The PDK used here is IHP SG13G2 with a modified .lib file: the timing, capacitance and power values were changed, while the .lef, .gds and wire RC files are unchanged. All results below are for the modified .lib, and differ from what the original PDK gives.

[src/rtl/debounce_pkg.sv]
// debounce_pkg
//   Shared definitions for the switch debouncer:
//   - default stability lengths for synthesis and simulation builds
//   - per-bit FSM state type
//   - width helper for the per-bit stability counter
package debounce_pkg;

    // Consecutive stable clocks required before a debounced output flips.
    localparam int SYN_DEBOUNCE_CYCLES = 16;
    localparam int SIM_DEBOUNCE_CYCLES = 4;

    // Per-bit state: STABLE means the synchronised input agrees with the
    // debounced output; PENDING means a disagreement is being timed.
    typedef enum logic {
        ST_STABLE  = 1'b0,
        ST_PENDING = 1'b1
    } db_state_e;

    // Counter must hold 0 .. n-1; $clog2(n+1) covers that with margin and
    // never collapses to zero bits for n == 1.
    function automatic int cnt_width(input int n);
        return (n < 1) ? 1 : $clog2(n + 1);
    endfunction

endpackage

[src/rtl/switch_debounce_if.sv]
// switch_debounce_if
//   Groups the switch-facing and downstream-facing signals of the debouncer.
//   Signals:
//     sw_in    raw asynchronous switch levels
//     sw_out   debounced levels (registered)
//     rise     one-cycle strobe per bit on a 0->1 change of sw_out
//     fall     one-cycle strobe per bit on a 1->0 change of sw_out
//     changed  OR of all rise/fall strobes
//     pending  per-bit FSM state (1 = PENDING), for observation only
//   Handshake: none. sw_in is a free-running level with no valid qualifier and
//   the block never back-pressures; every output is meaningful on every cycle
//   outside reset, with strobes lasting exactly one clock.
//   Modports: master drives sw_in (switch side), slave is the debouncer.
interface switch_debounce_if #(
    parameter int WIDTH = 3
);
    logic [WIDTH-1:0] sw_in;
    logic [WIDTH-1:0] sw_out;
    logic [WIDTH-1:0] rise;
    logic [WIDTH-1:0] fall;
    logic             changed;
    logic [WIDTH-1:0] pending;

    modport master (
        output sw_in,
        input  sw_out,
        input  rise,
        input  fall,
        input  changed,
        input  pending
    );

    modport slave (
        input  sw_in,
        output sw_out,
        output rise,
        output fall,
        output changed,
        output pending
    );
endinterface

[src/rtl/switch_debounce_bit.sv]
// debounce_bit
//   One input bit: 2-flop synchroniser, stability counter, two-state FSM,
//   registered debounced level and registered rise/fall strobes.
//   Ports:
//     clk, rst_n  clock and asynchronous active-low reset
//     sw_in       raw asynchronous level
//     sw_out      debounced level
//     rise, fall  one-cycle strobes, high during the first cycle sw_out
//                 shows its new value
//     pending     1 while a disagreement is being timed
module debounce_bit
    import debounce_pkg::*;
#(
    parameter int   DEBOUNCE_CYCLES = SYN_DEBOUNCE_CYCLES,
    parameter logic RESET_BIT       = 1'b0
) (
    input  logic clk,
    input  logic rst_n,
    input  logic sw_in,
    output logic sw_out,
    output logic rise,
    output logic fall,
    output logic pending
);

    localparam int              CW       = cnt_width(DEBOUNCE_CYCLES);
    localparam logic [CW-1:0]   CNT_LAST = CW'(DEBOUNCE_CYCLES - 1);
    localparam logic [CW-1:0]   CNT_ONE  = CW'(1);

    logic          q1, q2;
    db_state_e     state_q, state_d;
    logic [CW-1:0] cnt_q, cnt_d;
    logic          out_q, out_d;
    logic          rise_q, rise_d;
    logic          fall_q, fall_d;

    // Synchroniser: only q2 is trusted downstream.
    always_ff @(posedge clk or negedge rst_n) begin
        if (!rst_n) begin
            q1 <= RESET_BIT;
            q2 <= RESET_BIT;
        end else begin
            q1 <= sw_in;
            q2 <= q1;
        end
    end

    always_ff @(posedge clk or negedge rst_n) begin
        if (!rst_n) begin
            state_q <= ST_STABLE;
            cnt_q   <= '0;
            out_q   <= RESET_BIT;
            rise_q  <= 1'b0;
            fall_q  <= 1'b0;
        end else begin
            state_q <= state_d;
            cnt_q   <= cnt_d;
            out_q   <= out_d;
            rise_q  <= rise_d;
            fall_q  <= fall_d;
        end
    end

    // The commit test uses the count *before* this edge: cnt == N-1 means
    // this edge is the N-th consecutive mismatching one. In STABLE the count
    // is 0, so with N == 1 the very first mismatch commits.
    always_comb begin
        state_d = state_q;
        cnt_d   = cnt_q;
        out_d   = out_q;
        rise_d  = 1'b0;
        fall_d  = 1'b0;
        unique case (state_q)
            ST_STABLE: begin
                if (q2 != out_q) begin
                    if (cnt_q == CNT_LAST) begin
                        out_d  = q2;
                        cnt_d  = '0;
                        rise_d = q2;
                        fall_d = ~q2;
                    end else begin
                        state_d = ST_PENDING;
                        cnt_d   = cnt_q + CNT_ONE;
                    end
                end
            end
            ST_PENDING: begin
                if (q2 == out_q) begin
                    // Bounce returned to the old level: discard silently.
                    state_d = ST_STABLE;
                    cnt_d   = '0;
                end else if (cnt_q == CNT_LAST) begin
                    state_d = ST_STABLE;
                    cnt_d   = '0;
                    out_d   = q2;
                    rise_d  = q2;
                    fall_d  = ~q2;
                end else begin
                    cnt_d = cnt_q + CNT_ONE;
                end
            end
            default: begin
                state_d = ST_STABLE;
                cnt_d   = '0;
            end
        endcase
    end

    assign sw_out  = out_q;
    assign rise    = rise_q;
    assign fall    = fall_q;
    assign pending = (state_q == ST_PENDING);

endmodule

[src/rtl/switch_debounce.sv]
// switch_debounce
//   Synchronises and debounces WIDTH raw switch inputs. sw_out[0..2] feed the
//   a, b, c inputs of the downstream boolean stage d = (~a|~b)&~c.
//   Ports:
//     clk    rising-edge system clock
//     rst_n  asynchronous active-low reset
//     bus    switch_debounce_if.slave: sw_in in; sw_out, rise, fall,
//            changed, pending out
//   Parameters:
//     WIDTH            number of independent bits
//     DEBOUNCE_CYCLES  consecutive stable clocks before an output flips (>= 1)
//     RESET_VALUE      reset level for synchronisers and sw_out
module switch_debounce
    import debounce_pkg::*;
#(
    parameter int               WIDTH           = 3,
    parameter int               DEBOUNCE_CYCLES = SYN_DEBOUNCE_CYCLES,
    parameter logic [WIDTH-1:0] RESET_VALUE     = '0
) (
    input  logic               clk,
    input  logic               rst_n,
    switch_debounce_if.slave   bus
);

    logic [WIDTH-1:0] out_w;
    logic [WIDTH-1:0] rise_w;
    logic [WIDTH-1:0] fall_w;
    logic [WIDTH-1:0] pend_w;

    for (genvar i = 0; i < WIDTH; i++) begin : g_bit
        debounce_bit #(
            .DEBOUNCE_CYCLES (DEBOUNCE_CYCLES),
            .RESET_BIT       (RESET_VALUE[i])
        ) u_bit (
            .clk     (clk),
            .rst_n   (rst_n),
            .sw_in   (bus.sw_in[i]),
            .sw_out  (out_w[i]),
            .rise    (rise_w[i]),
            .fall    (fall_w[i]),
            .pending (pend_w[i])
        );
    end

    assign bus.sw_out  = out_w;
    assign bus.rise    = rise_w;
    assign bus.fall    = fall_w;
    assign bus.pending = pend_w;
    // Pure OR of strobe flops: no path from sw_in.
    assign bus.changed = |(rise_w | fall_w);

endmodule
[src/flat_wrapper.sv]
// flat-port wrapper written by rule: the top's interface ports become plain ports
module switch_debounce_flat import debounce_pkg::*;
#(
    parameter int               WIDTH           = 3,
    parameter int               DEBOUNCE_CYCLES = SYN_DEBOUNCE_CYCLES,
    parameter logic [WIDTH-1:0] RESET_VALUE     = '0
)
  (clk, rst_n, bus_sw_in, bus_sw_out, bus_rise, bus_fall, bus_changed, bus_pending);
  switch_debounce_if #(.WIDTH(WIDTH)) bus_i ();
  input  logic clk;
  input  logic rst_n;
  input wire logic [$bits(bus_i.sw_in)-1:0] bus_sw_in;
  output wire logic [$bits(bus_i.sw_out)-1:0] bus_sw_out;
  output wire logic [$bits(bus_i.rise)-1:0] bus_rise;
  output wire logic [$bits(bus_i.fall)-1:0] bus_fall;
  output wire logic [$bits(bus_i.changed)-1:0] bus_changed;
  output wire logic [$bits(bus_i.pending)-1:0] bus_pending;
  assign bus_i.sw_in = bus_sw_in;
  assign bus_sw_out = bus_i.sw_out;
  assign bus_rise = bus_i.rise;
  assign bus_fall = bus_i.fall;
  assign bus_changed = bus_i.changed;
  assign bus_pending = bus_i.pending;
  switch_debounce #(.WIDTH(WIDTH), .DEBOUNCE_CYCLES(DEBOUNCE_CYCLES), .RESET_VALUE(RESET_VALUE)) u_core (.clk(clk), .rst_n(rst_n), .bus(bus_i));
endmodule
[config.mk]
export PLATFORM = ihp-sg13g2
export DESIGN_NAME = switch_debounce_flat
export DESIGN_NICKNAME = d
export VERILOG_FILES = /design/src/rtl/debounce_pkg.sv /design/src/rtl/switch_debounce_if.sv /design/src/rtl/switch_debounce_bit.sv /design/src/rtl/switch_debounce.sv /design/src/flat_wrapper.sv
export SDC_FILE = /design/constraint.sdc
export NUM_CORES = 1
export LEC_CHECK = 0
export BUFFER_PORTS_ARGS = -buffer_cell sg13g2_buf_2
export CAP_MARGIN = 20
export CORE_UTILIZATION = 47
export CTS_BUF_LIST = sg13g2_buf_16
export DETAILED_ROUTE_END_ITERATION = 8
export LIB_FILES = /design/modified/sg13g2_stdcell_typ_1p20V_25C.lib
export PLACE_DENSITY = 0.69
export SLEW_MARGIN = 20
export SYNTH_ARGS = -nofsm -noshare
export SYNTH_HDL_FRONTEND = slang
export SYNTH_HIERARCHICAL = 1
export SYNTH_SLANG_ARGS = --single-unit
[constraint.sdc]
create_clock -name clk -period 1.5 [get_ports clk]
set_clock_uncertainty 0.1 [all_clocks]
set_input_delay 0.225 -clock clk [delete_from_list [all_inputs] [get_ports clk]]
set_output_delay 0.225 -clock clk [all_outputs]
set_load 0.01 [all_outputs]
[ihp-sg13g2_excerpts/config.mk]
# From ihp-sg13g2/config.mk (excerpt)
# A value set with ?= is a default, which the design's own settings replace.
export DONT_USE_CELLS += \
sg13g2_lgcp_1 \
sg13g2_sighold \
sg13g2_slgcp_1 \
sg13g2_dfrbp_2
export CORE_MARGIN ?= 17.5
export PLACE_DENSITY ?= 0.65
export MIN_ROUTING_LAYER    ?= Metal2
export MAX_ROUTING_LAYER    ?= Metal5
[ihp-sg13g2_excerpts/tech.lef]
# From ihp-sg13g2/lef/sg13g2_tech.lef (excerpt)
LAYER Metal1
  TYPE ROUTING ;
  DIRECTION HORIZONTAL ;
  PITCH 0.42 ;
  WIDTH 0.16 ;
END Metal1
LAYER Metal2
  TYPE ROUTING ;
  DIRECTION VERTICAL ;
  PITCH 0.48 ;
  WIDTH 0.20 ;
END Metal2
LAYER Metal3
  TYPE ROUTING ;
  DIRECTION HORIZONTAL ;
  PITCH 0.42 ;
  WIDTH 0.20 ;
END Metal3
LAYER Metal4
  TYPE ROUTING ;
  DIRECTION VERTICAL ;
  PITCH 0.48 ;
  WIDTH 0.20 ;
END Metal4
LAYER Metal5
  TYPE ROUTING ;
  DIRECTION HORIZONTAL ;
  PITCH 0.42 ;
  WIDTH 0.20 ;
END Metal5
# From ihp-sg13g2/lef/sg13g2_stdcell.lef (excerpt)
SITE CoreSite
  CLASS CORE ;
  SIZE 0.48 BY 3.78 ;
END CoreSite
[ihp-sg13g2_excerpts/setRC.tcl]
# From ihp-sg13g2/setRC.tcl (excerpt)
# Resistance in kohm and capacitance in pF, per um of wire. Final timing uses extracted values instead.
set_layer_rc -layer Metal2 -resistance 2.53519E-03 -capacitance 1.69121E-04
set_layer_rc -layer Metal3 -resistance 1.54329E-03 -capacitance 1.82832E-04
set_layer_rc -layer Metal4 -resistance 6.31424E-04 -capacitance 1.66454E-04
set_layer_rc -layer Metal5 -resistance 6.84051E-04 -capacitance 8.57431E-05
set_wire_rc -signal -resistance 2.07259E-03 -capacitance 1.73072E-04
set_wire_rc -clock -resistance 2.48603E-03 -capacitance 1.44812E-04
[ihp-sg13g2_excerpts/modified/cells.lib]
/* Modified .lib (not the original IHP SG13G2 values) */
/* Excerpt of the modified library that the flow read. Cells: for some kinds of gate, the type with
   the most instances after synthesis of run 1. It also covers part of the worst setup path after
   layout of run 1. Some of that path's arcs have their delay table, with only the index points near
   the path's slews and loads. Of an arc's conditions, only those that set its delay on the path are
   kept. Further tables are examples, with their first few index points only. Other cells,
   attributes and tables are omitted. */
/* /design/modified/sg13g2_stdcell_typ_1p20V_25C.lib (modified) */
library (sg13g2_stdcell_typ_1p20V_25C) {
  delay_model : table_lookup;
  capacitive_load_unit (1,pf);
  leakage_power_unit : "1pW";
  time_unit : "1ns";
  voltage_unit : "1V";
  input_threshold_pct_fall : 50;
  input_threshold_pct_rise : 50;
  nom_voltage : 1.2;
  output_threshold_pct_fall : 50;
  output_threshold_pct_rise : 50;
  slew_lower_threshold_pct_fall : 20;
  slew_lower_threshold_pct_rise : 20;
  slew_upper_threshold_pct_fall : 80;
  slew_upper_threshold_pct_rise : 80;
  power_lut_template (POWER_7x7ds1) {
    variable_1 : input_transition_time;
    variable_2 : total_output_net_capacitance;
  }
  lu_table_template (TIMING_DELAY_7x7ds1) {
    variable_1 : input_net_transition;
    variable_2 : total_output_net_capacitance;
  }
  power_lut_template (passive_POWER_7x1ds1) {
    variable_1 : input_transition_time;
  }
  cell (sg13g2_a21o_1) {
    area : 12.7008;
    cell_leakage_power : 180.457;
    pin (X) {
      direction : "output";
      function : "((A1*A2)+B1)";
      timing () {
        related_pin : "A2";
        timing_sense : positive_unate;
        timing_type : combinational;
        when : "!B1";
        cell_fall (TIMING_DELAY_7x7ds1) {
          index_1 ("0.0186, 0.0966, 0.174");
          index_2 ("0.001, 0.0234, 0.039");
          values ( \
            "0.0623429, 0.10232, 0.124752", \
            "0.0817185, 0.122104, 0.144497", \
            "0.0952029, 0.136442, 0.159019" \
          );
        }
      }
    }
    pin (A1) {
      direction : "input";
      capacitance : 0.00301651;
    }
    pin (A2) {
      direction : "input";
      capacitance : 0.00311615;
    }
    pin (B1) {
      direction : "input";
      capacitance : 0.00292111;
    }
  }
  cell (sg13g2_and3_1) {
    area : 12.7008;
    cell_leakage_power : 195.06;
    pin (X) {
      direction : "output";
      function : "(A*B*C)";
      timing () {
        related_pin : "A";
        timing_sense : positive_unate;
        timing_type : combinational;
        cell_rise (TIMING_DELAY_7x7ds1) {
          index_1 ("0.0186, 0.0966, 0.174");
          index_2 ("0.001, 0.0234");
          values ( \
            "0.0737183, 0.135717", \
            "0.099794, 0.162211", \
            "0.118776, 0.182452" \
          );
        }
      }
    }
    pin (A) {
      direction : "input";
      capacitance : 0.00200322;
    }
    pin (B) {
      direction : "input";
      capacitance : 0.00198638;
    }
    pin (C) {
      direction : "input";
      capacitance : 0.00199276;
    }
  }
  cell (sg13g2_buf_1) {
    area : 7.2576;
    pin (X) {
      direction : "output";
      function : "A";
      timing () {
        related_pin : "A";
        timing_sense : positive_unate;
        timing_type : combinational;
        cell_rise (TIMING_DELAY_7x7ds1) {
          index_1 ("0.0966, 0.174, 0.3294");
          index_2 ("0.0234, 0.039");
          values ( \
            "0.146243, 0.189017", \
            "0.167363, 0.210056", \
            "0.19865, 0.241262" \
          );
        }
      }
    }
    pin (A) {
      direction : "input";
      capacitance : 0.00205968;
    }
  }
  cell (sg13g2_buf_8) {
    area : 23.5872;
    cell_leakage_power : 907.424;
    pin (X) {
      direction : "output";
      function : "A";
    }
    pin (A) {
      direction : "input";
      capacitance : 0.00779486;
    }
  }
  cell (sg13g2_dfrbpq_1) {
    area : 48.9888;
    cell_leakage_power : 653.46;
    pin (Q) {
      direction : "output";
      function : "IQ";
      timing () {
        related_pin : "CLK";
        timing_sense : non_unate;
        timing_type : rising_edge;
        cell_rise (TIMING_DELAY_7x7ds1) {
          index_1 ("0.0186, 0.0966, 0.174");
          index_2 ("0.001, 0.0234");
          values ( \
            "0.129739, 0.183891", \
            "0.160923, 0.215553", \
            "0.182228, 0.236757" \
          );
        }
      }
    }
    pin (CLK) {
      direction : "input";
      capacitance : 0.00304665;
      internal_power () {
        rise_power (passive_POWER_7x1ds1) {
          index_1 ("0.0186, 0.0966, 0.174");
          values ( \
            "0.0127038, 0.0122596, 0.0122899" \
          );
        }
      }
    }
    pin (D) {
      direction : "input";
      capacitance : 0.00156158;
    }
    pin (RESET_B) {
      direction : "input";
      capacitance : 0.00559533;
    }
    ff (IQ,IQN) {
      clear : "RESET_B'";
      clocked_on : "CLK";
      next_state : "D";
    }
  }
  cell (sg13g2_inv_1) {
    area : 5.4432;
    cell_leakage_power : 74.3438;
    pin (Y) {
      direction : "output";
      function : "!(A)";
      timing () {
        related_pin : "A";
        timing_sense : negative_unate;
        timing_type : combinational;
        cell_rise (TIMING_DELAY_7x7ds1) {
          index_1 ("0.0186, 0.0966, 0.174");
          index_2 ("0.001, 0.0234");
          values ( \
            "0.0141896, 0.0585789", \
            "0.027485, 0.0878915", \
            "0.0341269, 0.111111" \
          );
        }
      }
    }
    pin (A) {
      direction : "input";
      capacitance : 0.00235131;
    }
  }
  cell (sg13g2_mux2_1) {
    area : 18.144;
    cell_leakage_power : 399.069;
    pin (X) {
      direction : "output";
      function : "(!S*A0)+(S*A1)";
      timing () {
        related_pin : "S";
        timing_sense : negative_unate;
        timing_type : combinational;
        when : "(A0 * !A1)";
        cell_fall (TIMING_DELAY_7x7ds1) {
          index_1 ("0.0966, 0.174");
          index_2 ("0.001, 0.0234");
          values ( \
            "0.185751, 0.257037", \
            "0.208727, 0.279885" \
          );
        }
      }
      internal_power () {
        related_pin : "S";
        rise_power (POWER_7x7ds1) {
          index_1 ("0.0186, 0.0966, 0.174");
          index_2 ("0.001, 0.0234");
          values ( \
            "0.00862293, 0.0089845", \
            "0.00853616, 0.00887939", \
            "0.00850652, 0.00878249" \
          );
        }
      }
    }
    pin (A0) {
      direction : "input";
      capacitance : 0.0025303;
    }
    pin (A1) {
      direction : "input";
      capacitance : 0.002625;
    }
    pin (S) {
      direction : "input";
      capacitance : 0.00459578;
    }
  }
  cell (sg13g2_nand3_1) {
    area : 9.072;
    cell_leakage_power : 145.599;
    pin (Y) {
      direction : "output";
      function : "!(A*B*C)";
      timing () {
        related_pin : "A";
        timing_sense : negative_unate;
        timing_type : combinational;
        cell_rise (TIMING_DELAY_7x7ds1) {
          index_1 ("0.0186, 0.0966");
          index_2 ("0.001, 0.0234");
          values ( \
            "0.0169083, 0.0589956", \
            "0.0325342, 0.0873629" \
          );
        }
      }
      internal_power () {
        related_pin : "C";
        rise_power (POWER_7x7ds1) {
          index_1 ("0.0186, 0.0966");
          index_2 ("0.001, 0.0234");
          values ( \
            "0.0028639, 0.00287841", \
            "0.00260536, 0.00274848" \
          );
        }
      }
    }
    pin (A) {
      direction : "input";
      capacitance : 0.00296616;
    }
    pin (B) {
      direction : "input";
      capacitance : 0.00309977;
    }
    pin (C) {
      direction : "input";
      capacitance : 0.00306855;
    }
  }
  cell (sg13g2_nor2_1) {
    area : 7.2576;
    cell_leakage_power : 160.042;
    pin (Y) {
      direction : "output";
      function : "!(A+B)";
      timing () {
        related_pin : "A";
        timing_sense : negative_unate;
        timing_type : combinational;
        cell_rise (TIMING_DELAY_7x7ds1) {
          index_1 ("0.0186, 0.0966");
          index_2 ("0.001, 0.0234, 0.039");
          values ( \
            "0.0281051, 0.115854, 0.176006", \
            "0.0439591, 0.136707, 0.197061" \
          );
        }
      }
    }
    pin (A) {
      direction : "input";
      capacitance : 0.00340556;
    }
    pin (B) {
      direction : "input";
      capacitance : 0.00326935;
    }
  }
  cell (sg13g2_o21ai_1) {
    area : 9.072;
    cell_leakage_power : 246.948;
    pin (Y) {
      direction : "output";
      function : "!((A1+A2)*B1)";
      timing () {
        related_pin : "A1";
        timing_sense : negative_unate;
        timing_type : combinational;
        cell_rise (TIMING_DELAY_7x7ds1) {
          index_1 ("0.0186, 0.0966, 0.174");
          index_2 ("0.001, 0.0234, 0.039");
          values ( \
            "0.0741941, 0.248226, 0.367392", \
            "0.105837, 0.284196, 0.403676", \
            "0.126411, 0.314979, 0.434897" \
          );
        }
      }
    }
    pin (A1) {
      direction : "input";
      capacitance : 0.00377614;
    }
    pin (A2) {
      direction : "input";
      capacitance : 0.00374147;
    }
    pin (B1) {
      direction : "input";
      capacitance : 0.00359479;
    }
  }
  cell (sg13g2_xnor2_1) {
    area : 14.5152;
    cell_leakage_power : 227.877;
    pin (Y) {
      direction : "output";
      function : "!(A^B)";
      timing () {
        related_pin : "A";
        timing_sense : non_unate;
        timing_type : combinational;
        cell_rise (TIMING_DELAY_7x7ds1) {
          index_1 ("0.0186, 0.0966, 0.174");
          index_2 ("0.001, 0.0234, 0.039");
          values ( \
            "0.0353575, 0.12117, 0.179626", \
            "0.0532596, 0.142079, 0.200771", \
            "0.0643807, 0.160139, 0.219338" \
          );
        }
      }
    }
    pin (A) {
      direction : "input";
      capacitance : 0.00416012;
    }
    pin (B) {
      direction : "input";
      capacitance : 0.00376535;
    }
  }
}
Results with the modified .lib:
Word level (Yosys, flattened, before mapping):

Cells that the tools add are included.

* bits in registers: 33
* bits of input ports: 5
* output and inout port bits: 13
* word-level logic and storage cells: 110

* $add $sub $neg: 3
* eq/ne operators: 15
* multiplexer cells: 60
* bitwise gates (word level): 7
* reduce and logical (&&, ||, !) cells: 4

Operators by type and width (number)
* two-way mux 5 bit: 9
* two-way mux 1 bit: 36
* one-hot mux 5 bit (2 select lines): 3
* one-hot mux 1 bit (2 select lines): 12
* adder 5 x 1 -> 5 bit, second input constant: 3
* == test 5 x 4 -> 1 bit, second input constant: 3
* inequality test 2 bit, second input constant: 6
* inverter 1 bit: 6
* AND reduction 2 bit: 3
* == test 1 bit: 3
* inequality test 1 bit: 3
* OR 3 bit: 1
* OR reduction 3 bit: 1

Logic depth before layout (Yosys ltp):

Gate-level depths: netlist of run 1.

* depth in word-level cells: 4
* depth in mapped cells: 4
* mapped depth without buffers: 3

Cells and area by module:

Netlist of run 1, hierarchy kept.

Modules (own cells, without submodules)
* debounce_bit: instances 3, cells each 37, area each 836.4 µm², seq. area each 538.9 µm²
* switch_debounce: instances 1, cells each 3, area each 36.3 µm², seq. area each 0.0 µm²

Worst setup path after synthesis of run 1:

OpenSTA, ideal clock, no wires.

* path type: flip-flop to flip-flop
* start: register u_core.g_bit[0].u_bit.out_q
* end: register u_core.g_bit[0].u_bit.cnt_q[3]
* arrival: 573 ps
* required time: 1304 ps
* slack: 731 ps
* stages on the path, launching flop included: 5
* cell sequence: dfrbpq_1 -> xnor2_1 -> buf_8 -> mux2_1 -> a21o_1

* cells in the longest elaborated chain, start to end: 3
* elaborated cells between the ends (all ways): 5
* classes of those cells: 3 x eq/ne; 2 x mux

Ends and longest elaborated chain
* from (decl): RTL line switch_debounce_bit.sv:33 `logic out_q, out_d;`
* from (signal assigned): RTL line switch_debounce_bit.sv:58 `out_q <= out_d;`
* == test 1 bit: RTL line switch_debounce_bit.sv:88 `if (q2 == out_q) begin`
* two-way mux 5 bit: RTL line switch_debounce_bit.sv:88
* one-hot mux 5 bit (2 select lines): RTL line switch_debounce_bit.sv:73 `unique case (state_q)`
* to (signal assigned): RTL line switch_debounce_bit.sv:57 `cnt_q <= cnt_d;`
* to (decl): RTL line switch_debounce_bit.sv:32 `logic [CW-1:0] cnt_q, cnt_d;`

Parallel ways exist; a longest one is shown, timed or not.
A chain may end at the register's enable or synchronous reset.

Worst setup path after layout of run 1:

Ends and elaborated chain as after synthesis.

Cells and area after synthesis of run 1, for the excerpt's cell types:

Instances and area
* dfrbpq_1: number 33, area of all instances 1616.6 µm²
* mux2_1: number 9, area of all instances 163.3 µm²
* nand3_1: number 9, area of all instances 81.6 µm²
* inv_1: number 9, area of all instances 49.0 µm²
* nor2_1: number 7, area of all instances 50.8 µm²
* a21o_1: number 6, area of all instances 76.2 µm²
* o21ai_1: number 6, area of all instances 54.4 µm²
* buf_8: number 3, area of all instances 70.8 µm²
* xnor2_1: number 3, area of all instances 43.5 µm²
* and3_1: number 3, area of all instances 38.1 µm²
* types not in the excerpt (8): number 26, area of all instances 301.2 µm²
* all cells: number 114, area of all instances 2545.6 µm²

Slew, load and delay along the final worst setup path of run 1:

Loads are pin plus wire capacitance. Wire resistance can move a delay away from a plain table lookup.

* path type: flip-flop to flip-flop
* launch clock arrival: 0.1500 ns

Arc by arc
* dfrbpq_1: pins CLK -> Q, edge in and out rise -> rise, wire delay to the input 0.0000 ns, input transition 0.0201 ns, fanout 5, output load 0.0198 pF, arc delay 0.1759 ns, output arrival 0.3258 ns
* xnor2_1: pins A -> Y, edge in and out rise -> rise, wire delay to the input 0.0000 ns, input transition 0.0729 ns, fanout 6, output load 0.0249 pF, arc delay 0.1413 ns, output arrival 0.4672 ns
* buf_1: pins A -> X, edge in and out rise -> rise, wire delay to the input 0.0002 ns, input transition 0.1476 ns, fanout 5, output load 0.0254 pF, arc delay 0.1655 ns, output arrival 0.6329 ns
* mux2_1: pins S -> X, edge in and out rise -> fall, wire delay to the input 0.0002 ns, input transition 0.1079 ns, fanout 1, output load 0.0050 pF, arc delay 0.2018 ns, output arrival 0.8349 ns
* a21o_1: pins A2 -> X, edge in and out fall -> fall, wire delay to the input 0.0001 ns, input transition 0.0437 ns, fanout 1, output load 0.0025 pF, arc delay 0.0712 ns, output arrival 0.9062 ns

* arrival: 0.9062 ns
* required time: 1.4581 ns
* slack: 0.5519 ns

Results with the modified .lib:
==> impl_metrics.yaml, run 1 <==
sta:
  holdWs_ns: 0.0557
  finalSetupViolCount: 0
  tightest_slew_ns: 0.239
  period_needed_ns: 0.948
  drv_slew: 0
  relSlewSlack: 0.905
  rsz0062_at_grt: "false"
  finalSetupTns_ns: 0
  post-route-period-util: 0.632
  fmax_mhz: 1050
  hold_violations: 0
  drv_fanout: 0
synthesis:
  syn-cell-area_um2: 2550
  synth_area_per_cell_um2: 22.3
  ys_ff_latch: 33
  ys_types: 18
  synth_flop_cell: "dfrbpq_1"
  synth_most_common_cell: "dfrbpq_1"
  yosys.area.top_type: "dfrbpq_1"
  synth_cells: 114
  ys_top_cells_by_area: "dfrbpq_1, mux2_1, nand3_1"
  yosysTopAreaCellShare: 0.635
  synth_common_cells: "dfrbpq_1, inv_1, mux2_1, nand3_1, nor2_1"
  yosysWarnings: 7
  synth_nets: 119
  ys_seq_area_frac: 0.635
routing:
  ant_nets: 0
  vias: 938
  drtPass1Iterations: 4
  first_iter_violations: 50
  wl_per_cell_um: 22.8
  drt_wl_total_um: 3440
  drc_errors: 0
  detail_route.vias_per_cell: 6.21
power:
  internal_power_mw: 2.57
  leakagePower_nw: 217
  swShare: 0.152
  peakVddDrop_v: 0.00860
  p_seq_frac: 0.528
  clkPwrFrac: 0.414
  combPwrFrac: 0.058
  switchingPower_mw: 0.461
  p_per_area_nw_per_um2: 969
setup_path:
  cp_cell_sequence: "xnor2_1, buf_1, mux2_1, a21o_1"
  crit_slowest_cell: "mux2_1"
  critPathBufInv: 1
  max_stage_delay_ns: 0.20
  crit-reg2reg-launch: "u_core/g_bit[0].u_bit/sw_out"
  r2r_end: "u_core/g_bit[0].u_bit/cnt_q[3]"
  worstPathMaxFanout: 6
  critical_path_arrival_ns: 0.91
  cp_top_family: "multiplexers"
  reg2regPathDepth: 4
  cp.depth: 4
  cp-start-kind: "flop"
  cp_data_required_time_ns: 1.46
  cp-startpoint: "u_core/g_bit[0].u_bit/sw_out"
  r2r_slack_ns: 0.55
  crit_end: "u_core/g_bit[0].u_bit/cnt_q[3]"
  setup.worst_path.class: "reg -> reg"
  crit_path_end_kind: "flop"
clocking:
  clkSinkCount: 33
  postCtsHoldBufs: 0
  clkLatencyLatePin_ns: 0.15
  cts_tree: "built"
  numCtsBuffers: 9
  cts-resized-gates: 0
  htree_levels: 3
  clk_pin_slew_ns: 0.02
  clock_tree.root_cell: "buf_16"
  clk_path_buf_depth: 2
  cts_setup_buffers: 0
job:
  max_cap_viol_count: 0
grt:
  grt.overflow.total: 0
  grt_pass1_vias: 928
  grt_pass1_wl_um: 5750
  grt.total_usage: 0.0459
  antenna_found_initial: 0
  grt_max_degree: 9
run_status:
  status: "finished, final reports clean"
layout:
  drive_gt1_frac: 0.199
  syn_to_final_growth_pct: 22.8
  n_antenna_cell: 0
  nets: 151
worst_hold_path:
  min_path_type: "in -> reg"
placement:
  portBuffers: 17
  gpl.final_weighted_congestion: 0.489
  dp_hpwl_um: 2430
die:
  die_h_um: 109
  n_tap_cell: 0
  top_level_ports: 18
  die_w_um: 109
  core-area_um2: 5240
  die_area_um2: 11800
  placementRows: 19
  initial_core_util: 0.486
-- how the worst min path moves through the flow --
| stage | start | cells after the start | end |
|---|---|---|---|
| 2_1_floorplan | u_core/g_bit[0].u_bit/q1 | 0 | u_core/g_bit[0].u_bit/q2 |
| 3_3_place_gp | u_core/g_bit[1].u_bit/q1 | 0 | u_core/g_bit[1].u_bit/q2 |
| 3_5_place_dp | u_core/g_bit[1].u_bit/q1 | 0 | u_core/g_bit[1].u_bit/q2 |
| 4_1_cts | bus_sw_in[0] | 1 | u_core/g_bit[0].u_bit/q1 |
| 5_1_grt | bus_sw_in[0] | 1 | u_core/g_bit[0].u_bit/q1 |
| 6_report | bus_sw_in[0] | 1 | u_core/g_bit[0].u_bit/q1 |
-- cells by family (layout without fill, tap and decap cells) --
family | count (synthesis) | in the layout | share of synthesized area
simple gates | 39 | 39 | 0.145
flops | 33 | 33 | 0.635
compound gates | 12 | 12 | 0.0513
mux | 12 | 12 | 0.0877
buf+inv | 12 | 49 | 0.0470
xor+xnor | 6 | 6 | 0.0342
-- power groups by stage --
stage               registers, mW  logic, mW  clock network, mW
floorplan                    1.59      0.142                  0
global placement             1.60      0.168                  0
detailed placement           1.61      0.173                  0
CTS                          1.60      0.178               1.27
global route                 1.61      0.195               1.31
finish                       1.60      0.176               1.26
-- registers in the layout, summed over array words and instances (netlist names) --
signal	flops
u_core/g_bit.u_bit/pending	3
u_core/g_bit.u_bit/sw_out	3
u_core/g_bit.u_bit/q2	3
u_core/g_bit.u_bit/rise	3
u_core/g_bit.u_bit/fall	3
u_core/g_bit.u_bit/q1	3
u_core/g_bit.u_bit/cnt_q	15
-- worst reg2reg max path: stages, from the launching register on --
cell and delay [ns]:
dfrbpq_1 0.18, xnor2_1 0.14, buf_1 0.17, mux2_1 0.20
a21o_1 0.07
-- final cells by class --
type / instances / area (µm²)
clock buffer: 9 / 408
inverter: 9 / 49.0
timing repair buffer: 24 / 205
sequential: 33 / 1620
clock inverter: 7 / 38.1
multi-input combinational: 69 / 809
fill: 257 / 2110
-- layer usage --
metal / track usage / wire, µm / vias to the layer above
Metal5: 0 / 0 / -
Metal4: 0 / 52 / 0
Metal3: 0.0722 / 1570 / 14
Metal2: 0.117 / 1810 / 426
Metal1: - / - / 498
-- layout by cell type (no fill, tap or decap), drive strengths merged --
| master | netlist | routed |
|---|---|---|
| a21o | 6 | 6 |
| and2 | 3 | 3 |
| and3 | 3 | 3 |
| buf | 3 | 33 |
| dfrbpq | 33 | 33 |
| inv | 9 | 16 |
| mux2 | 12 | 12 |
| nand2 | 4 | 4 |
| nand3 | 9 | 9 |
| nand4 | 3 | 3 |
| nor2 | 7 | 7 |
| nor3 | 6 | 6 |
| nor4 | 4 | 4 |
| o21ai | 6 | 6 |
| xnor2 | 3 | 3 |
| xor2 | 3 | 3 |
-- per-stage QoR --
step	cell area, µm²	setup slack (ns)	cells	util	total power, mW
2_1_floorplan	2550	0.731	114	-	1.73
3_3_place_gp	2680	0.571	135	0.511	1.77
3_5_place_dp	2680	0.559	135	0.511	1.78
4_1_cts	3130	0.549	151	0.597	3.05
5_1_grt	3130	0.484	151	0.597	3.12
6_report	3130	0.552	151	0.597	3.03
No activity file was read; power rests on OpenSTA's default activity.
==> run 2: changes to the inputs <==
--- a/config.mk
+++ b/config.mk
@@ -11,7 +11,7 @@
 export CTS_BUF_LIST = sg13g2_buf_16
 export DETAILED_ROUTE_END_ITERATION = 8
 export LIB_FILES = /design/modified/sg13g2_stdcell_typ_1p20V_25C.lib
-export PLACE_DENSITY = 0.69
+export PLACE_DENSITY = 0.72
 export SLEW_MARGIN = 20
 export SYNTH_ARGS = -nofsm -noshare
 export SYNTH_HDL_FRONTEND = slang
==> constraint.sdc (replaced) <==
create_clock -name clk -period 0.8 [get_ports clk]
set_clock_uncertainty 0.1 [all_clocks]
set_input_delay 0.12 -clock clk [delete_from_list [all_inputs] [get_ports clk]]
set_output_delay 0.12 -clock clk [all_outputs]
set_load 0.01 [all_outputs]
Results with the modified .lib:
==> run 2 against run 1 <==
  * Combinational power rose to 2.6 times the previous value
  * Worst setup slack got worse by 0.55 ns
  * Non-clock buffer count rose by 26
  * Via count rose by 11%
  * Total power rose by 91%
  * Largest power group unchanged
  * Sequential share of layout area fell by 3.8 points
==> impl_metrics.yaml, run 2 (synthesized netlist as in run 1, its figures left out) <==
layout:
  n_antenna_cell: 0
  largest_reg_flops: 15
  nets: 177
  top_register: "u_core/g_bit.u_bit/cnt_q"
  final_cell_mix: "dfrbpq_1, buf_2, buf_1"
  syn_to_final_growth_pct: 33.5
  final_cell_area_um2: 3400
  fin_util: 0.649
  final_common_cell: "dfrbpq_1"
  drive_gt1_frac: 0.260
routing:
  metal2_length_um: 2350
  vias: 1037
  drt_wl_total_um: 4040
  wl_metal4_um: 63
  first_iter_violations: 51
  wl_per_cell_um: 22.8
  drtPass1Iterations: 4
  drc_errors: 0
  detail_route.vias_per_cell: 5.86
  ant_nets: 0
  wl_metal3_um: 1630
die:
  initial_core_util: 0.486
  die_area_um2: 11800
  die_w_um: 109
  top_level_ports: 18
  n_tap_cell: 0
  core-area_um2: 5240
  placementRows: 19
  die_h_um: 109
placement:
  dpl_cell_area_um2: 2810
  portBuffers: 17
  gpl.final_weighted_congestion: 0.486
  dp_hpwl_um: 2750
clocking:
  clkSinkCount: 33
  cts_tree: "built"
  htree_levels: 3
  clock_tree.root_cell: "buf_16"
  numCtsBuffers: 9
  clk_pin_slew_ns: 0.02
  clk_path_buf_depth: 2
  clkLatencyLatePin_ns: 0.15
power:
  finalPower_mw: 5.78
  leakagePower_nw: 202
  peakVddDrop_v: 0.00843
  p_per_area_nw_per_um2: 1700
setup_path:
  setup.worst_path.class: "reg -> reg"
  crit-reg2reg-launch: "u_core/g_bit[0].u_bit/q2"
  critical_path_arrival_ns: 0.75
  cp-start-kind: "flop"
  worstPathMaxFanout: 5
  cp_cell_sequence: "xnor2_1, mux2_1, a21o_1"
  max_stage_delay_ns: 0.22
  r2r_slack_ns: 0.003
  crit_path_end_kind: "flop"
  crit_slowest_cell: "mux2_1"
  cp-startpoint: "u_core/g_bit[0].u_bit/q2"
  cp_data_required_time_ns: 0.75
sta:
  drv_slew: 0
  period_needed_ns: 0.797
  post-route-period-util: 0.996
  fmax_mhz: 1250
  relSlewSlack: 0.902
  holdWs_ns: 0.0578
  drv_fanout: 0
  tightest_slew_ns: 0.245
  hold_violations: 0
  finalSetupTns_ns: 0
  finalSetupViolCount: 0
  rsz0062_at_grt: "true"
grt:
  grt_max_degree: 9
  grt.total_usage: 0.0510
  grt_pass1_wl_um: 6520
  grt_pass1_vias: 1056
  antenna_found_initial: 0
  grt.overflow.total: 0
run_status:
  status: "finished, final reports clean"
worst_hold_path:
  hold_start: "u_core/g_bit[1].u_bit/q1"
  min_path_type: "reg -> reg"
job:
  max_cap_viol_count: 0
==> run 2: cell type report <==
type,instances,area [µm²]
Sequential cell,33,1630
Timing Repair Buffer,50,463
Multi-Input combinational cell,69,813
Clock buffer,9,408
Fill cell,237,1840
Clock inverter,7,38.1
Inverter,9,49.0
==> run 2: worst max-delay path: cells and delay by family (launching register included) <==
| family | cells | cell delay, ns |
|---|---|---|
| AOI/OAI and AO/OA | 1 | 0.08 |
| xor gates and xnor gates | 1 | 0.14 |
| DFF | 1 | 0.15 |
| muxes | 1 | 0.22 |
==> run 2: metrics by stage <==
stage	cells	worst slack, ns
after floorplan	114	0.0309
after global placement	149	0.0229
after detailed placement	150	-0.0459
after CTS	171	0.00686
after global routing	177	-0.0261
final	177	0.00317
==> run 2: what timing repair did <==
action / CTS / global route
hold buffers: 3 / 0
pin swaps: 1 / 8
setup endpoints to repair: 2 / 17
resized for setup: 0 / 13
setup buffers: 2 / 6
hold endpoints to repair: 3 / 0
==> run 2: final timing paths <==
check,to,cells after the start
worst max-delay path,u_core/g_bit[0].u_bit/cnt_q[1],3
worst min-delay path,u_core/g_bit[1].u_bit/q2,0
worst max register to register,u_core/g_bit[0].u_bit/cnt_q[1],3
worst min register to register,u_core/g_bit[1].u_bit/q2,0
max in group asynchronous,u_core/g_bit[0].u_bit/cnt_q[1],3
min in group asynchronous,u_core/g_bit[2].u_bit/cnt_q[0],1
==> run 2: where the power goes <==
part,switching [mW],total [mW],internal [mW]
sequential,0.0977,2.97,2.88
combinational,0.214,0.451,0.238
clock,0.581,2.35,1.77
==> run 2: routing by layer <==
metal	GRT usage	vias up	share of wire
Metal1	-	548	-
Metal2	0.146	473	0.58
Metal3	0.0689	16	0.40
Metal4	0	0	0.016
Metal5	0	-	0
==> run 3: changes to the inputs <==
--- a/config.mk
+++ b/config.mk
@@ -5,13 +5,13 @@
 export SDC_FILE = /design/constraint.sdc
 export NUM_CORES = 1
 export LEC_CHECK = 0
-export BUFFER_PORTS_ARGS = -buffer_cell sg13g2_buf_2
 export CAP_MARGIN = 20
 export CORE_UTILIZATION = 47
 export CTS_BUF_LIST = sg13g2_buf_16
 export DETAILED_ROUTE_END_ITERATION = 8
+export DONT_BUFFER_PORTS = 1
 export LIB_FILES = /design/modified/sg13g2_stdcell_typ_1p20V_25C.lib
-export PLACE_DENSITY = 0.72
+export PLACE_DENSITY = 0.68
 export SLEW_MARGIN = 20
 export SYNTH_ARGS = -nofsm -noshare
 export SYNTH_HDL_FRONTEND = slang
Results with the modified .lib:
==> run 3 against run 2 <==
  * The flow now finishes with violations (negative hold slack)
  * Sequential cell count unchanged
  * Cell count down 17%
  * Via count down 9.0%
  * Worst setup slack better by 0.028 ns
  * Sequential power about the same
  * Die area unchanged
  * Critical path depth unchanged
  * Routed wire length down 11%
  * Count of clock-buffer cells in the layout unchanged
  * First-iteration DRC count up 59%
  * Critical path type unchanged
  * Largest cell class unchanged
==> impl_metrics.yaml, run 3 (synthesized netlist as in run 1, its figures left out) <==
run_status:
  status: "complete, but fails checks"
  violations: "negative hold slack"
placement:
  pre_cts_ws_ns: 0.0153
  dpl_cell_area_um2: 2590
  portBuffers: 0
  gpl.final_weighted_congestion: 0.480
  dp_hpwl_um: 2460
clocking:
  htree_levels: 3
  numCtsBuffers: 9
  clkSinkCount: 33
  postCtsHoldBufs: 3
  cts_tree: "built"
  clk_pin_slew_ns: 0.02
  clkLatencyLatePin_ns: 0.15
  clock_tree.root_cell: "buf_16"
  clk_path_buf_depth: 2
power:
  p_per_area_nw_per_um2: 1820
  peakVddDrop_v: 0.0116
  leakagePower_nw: 216
die:
  die_w_um: 109
  die_h_um: 109
  n_tap_cell: 0
  top_level_ports: 18
  core-area_um2: 5240
  die_area_um2: 11800
  initial_core_util: 0.486
  placementRows: 19
sta:
  fmax_mhz: 1300
  tightest_slew_ns: 0.153
  drv_slew: 0
  relSlewSlack: 0.939
  rsz0062_at_grt: "true"
  drv_fanout: 0
  post-route-period-util: 0.961
  period_needed_ns: 0.769
  hold_violations: 33
  holdWs_ns: -0.0461
  finalSetupTns_ns: 0
  finalSetupViolCount: 0
  setup_ws_ns: 0.0315
worst_hold_path:
  min_path_type: "in -> async"
layout:
  final_cell_area_um2: 3150
  drive_gt1_frac: 0.163
  top_register: "u_core/g_bit.u_bit/cnt_q"
  final_cell_mix: "dfrbpq_1, inv_1, buf_1"
  syn_to_final_growth_pct: 23.7
  final_common_cell: "dfrbpq_1"
  largest_reg_flops: 15
  fin_util: 0.601
  nets: 147
  n_antenna_cell: 0
grt:
  grt.total_usage: 0.0480
  grt_pass1_wl_um: 5800
  grt.overflow.total: 0
  grt_pass1_vias: 936
  grt_max_degree: 34
  antenna_found_initial: 0
routing:
  drtPass1Iterations: 4
  first_iter_violations: 81
  wl_per_cell_um: 24.4
  detail_route.vias_per_cell: 6.42
  drt_wl_total_um: 3580
  drc_errors: 0
  vias: 944
  ant_nets: 0
setup_path:
  crit_slowest_cell: "mux2_1"
  cp-startpoint: "u_core/g_bit[1].u_bit/sw_out"
  crit-reg2reg-launch: "u_core/g_bit[1].u_bit/sw_out"
  crit_path_end_kind: "flop"
  max_stage_delay_ns: 0.22
  cp_cell_sequence: "xnor2_1, mux2_1, a21o_1"
  worstPathMaxFanout: 5
  cp-start-kind: "flop"
  critical_path_arrival_ns: 0.73
  setup.worst_path.class: "reg -> reg"
  cp_data_required_time_ns: 0.76
job:
  max_cap_viol_count: 0
[run 3: critical path: cells and delay by family, from the launching register on]
kind / cells / cell delay, ns
AOI/OAI and AO/OA: 1 / 0.07
xor gates and xnor gates: 1 / 0.13
DFF: 1 / 0.15
muxes: 1 / 0.22
[run 3: layout make-up]
type | count | area (µm²)
clock inverter | 7 | 38.1
multi-input combinational | 69 | 813
sequential | 33 | 1630
timing repair buffer | 20 | 216
inverter | 9 | 49.0
fill | 260 | 2090
clock buffer | 9 | 408
[run 3: power by group]
group	switching, mW	internal [mW]	total [mW]
clock network	0.586	1.77	2.36
registers	0.111	2.88	2.99
logic	0.167	0.211	0.377
total	0.864	4.86	5.73
[run 3: path summary, 6_finish.rpt]
check,to,slack (ns),cells after the start
worst max-delay path,u_core/g_bit[1].u_bit/cnt_q[1],0.03,3
worst min-delay path,u_core/g_bit[2].u_bit/cnt_q[0],-0.05,0
worst max register to register,u_core/g_bit[1].u_bit/cnt_q[1],0.03,3
worst min register to register,u_core/g_bit[1].u_bit/q2,0.06,0
max in group asynchronous,u_core/g_bit[2].u_bit/cnt_q[1],0.62,0
min in group clk,u_core/g_bit[1].u_bit/q2,0.06,0
[run 3: metrics by stage]
step                      cells  total power, mW  hold slack (ns)
after global placement      127             3.30           0.0470
after CTS                   146             5.72          -0.0437
after floorplan             114             3.25           0.0468
final                       147             5.73          -0.0461
after global routing        147             5.89          -0.0535
after detailed placement    127             3.33           0.0470
[run 3: routing by layer]
| layer | routed length, µm | vias up | share of wire | global-route usage |
|---|---|---|---|---|
| Metal2 | 1900 | 434 | 0.53 | 0.123 |
| Metal5 | 0 | - | 0 | 0 |
| Metal3 | 1600 | 24 | 0.45 | 0.0755 |
| Metal1 | - | 486 | - | - |
| Metal4 | 83 | 0 | 0.023 | 0 |
[run 3: repair_timing]
item	in CTS	in global routing
resized for setup	0	12
setup buffers	0	1
hold endpoints to repair	36	33
endpoints found under the setup margin	0	15
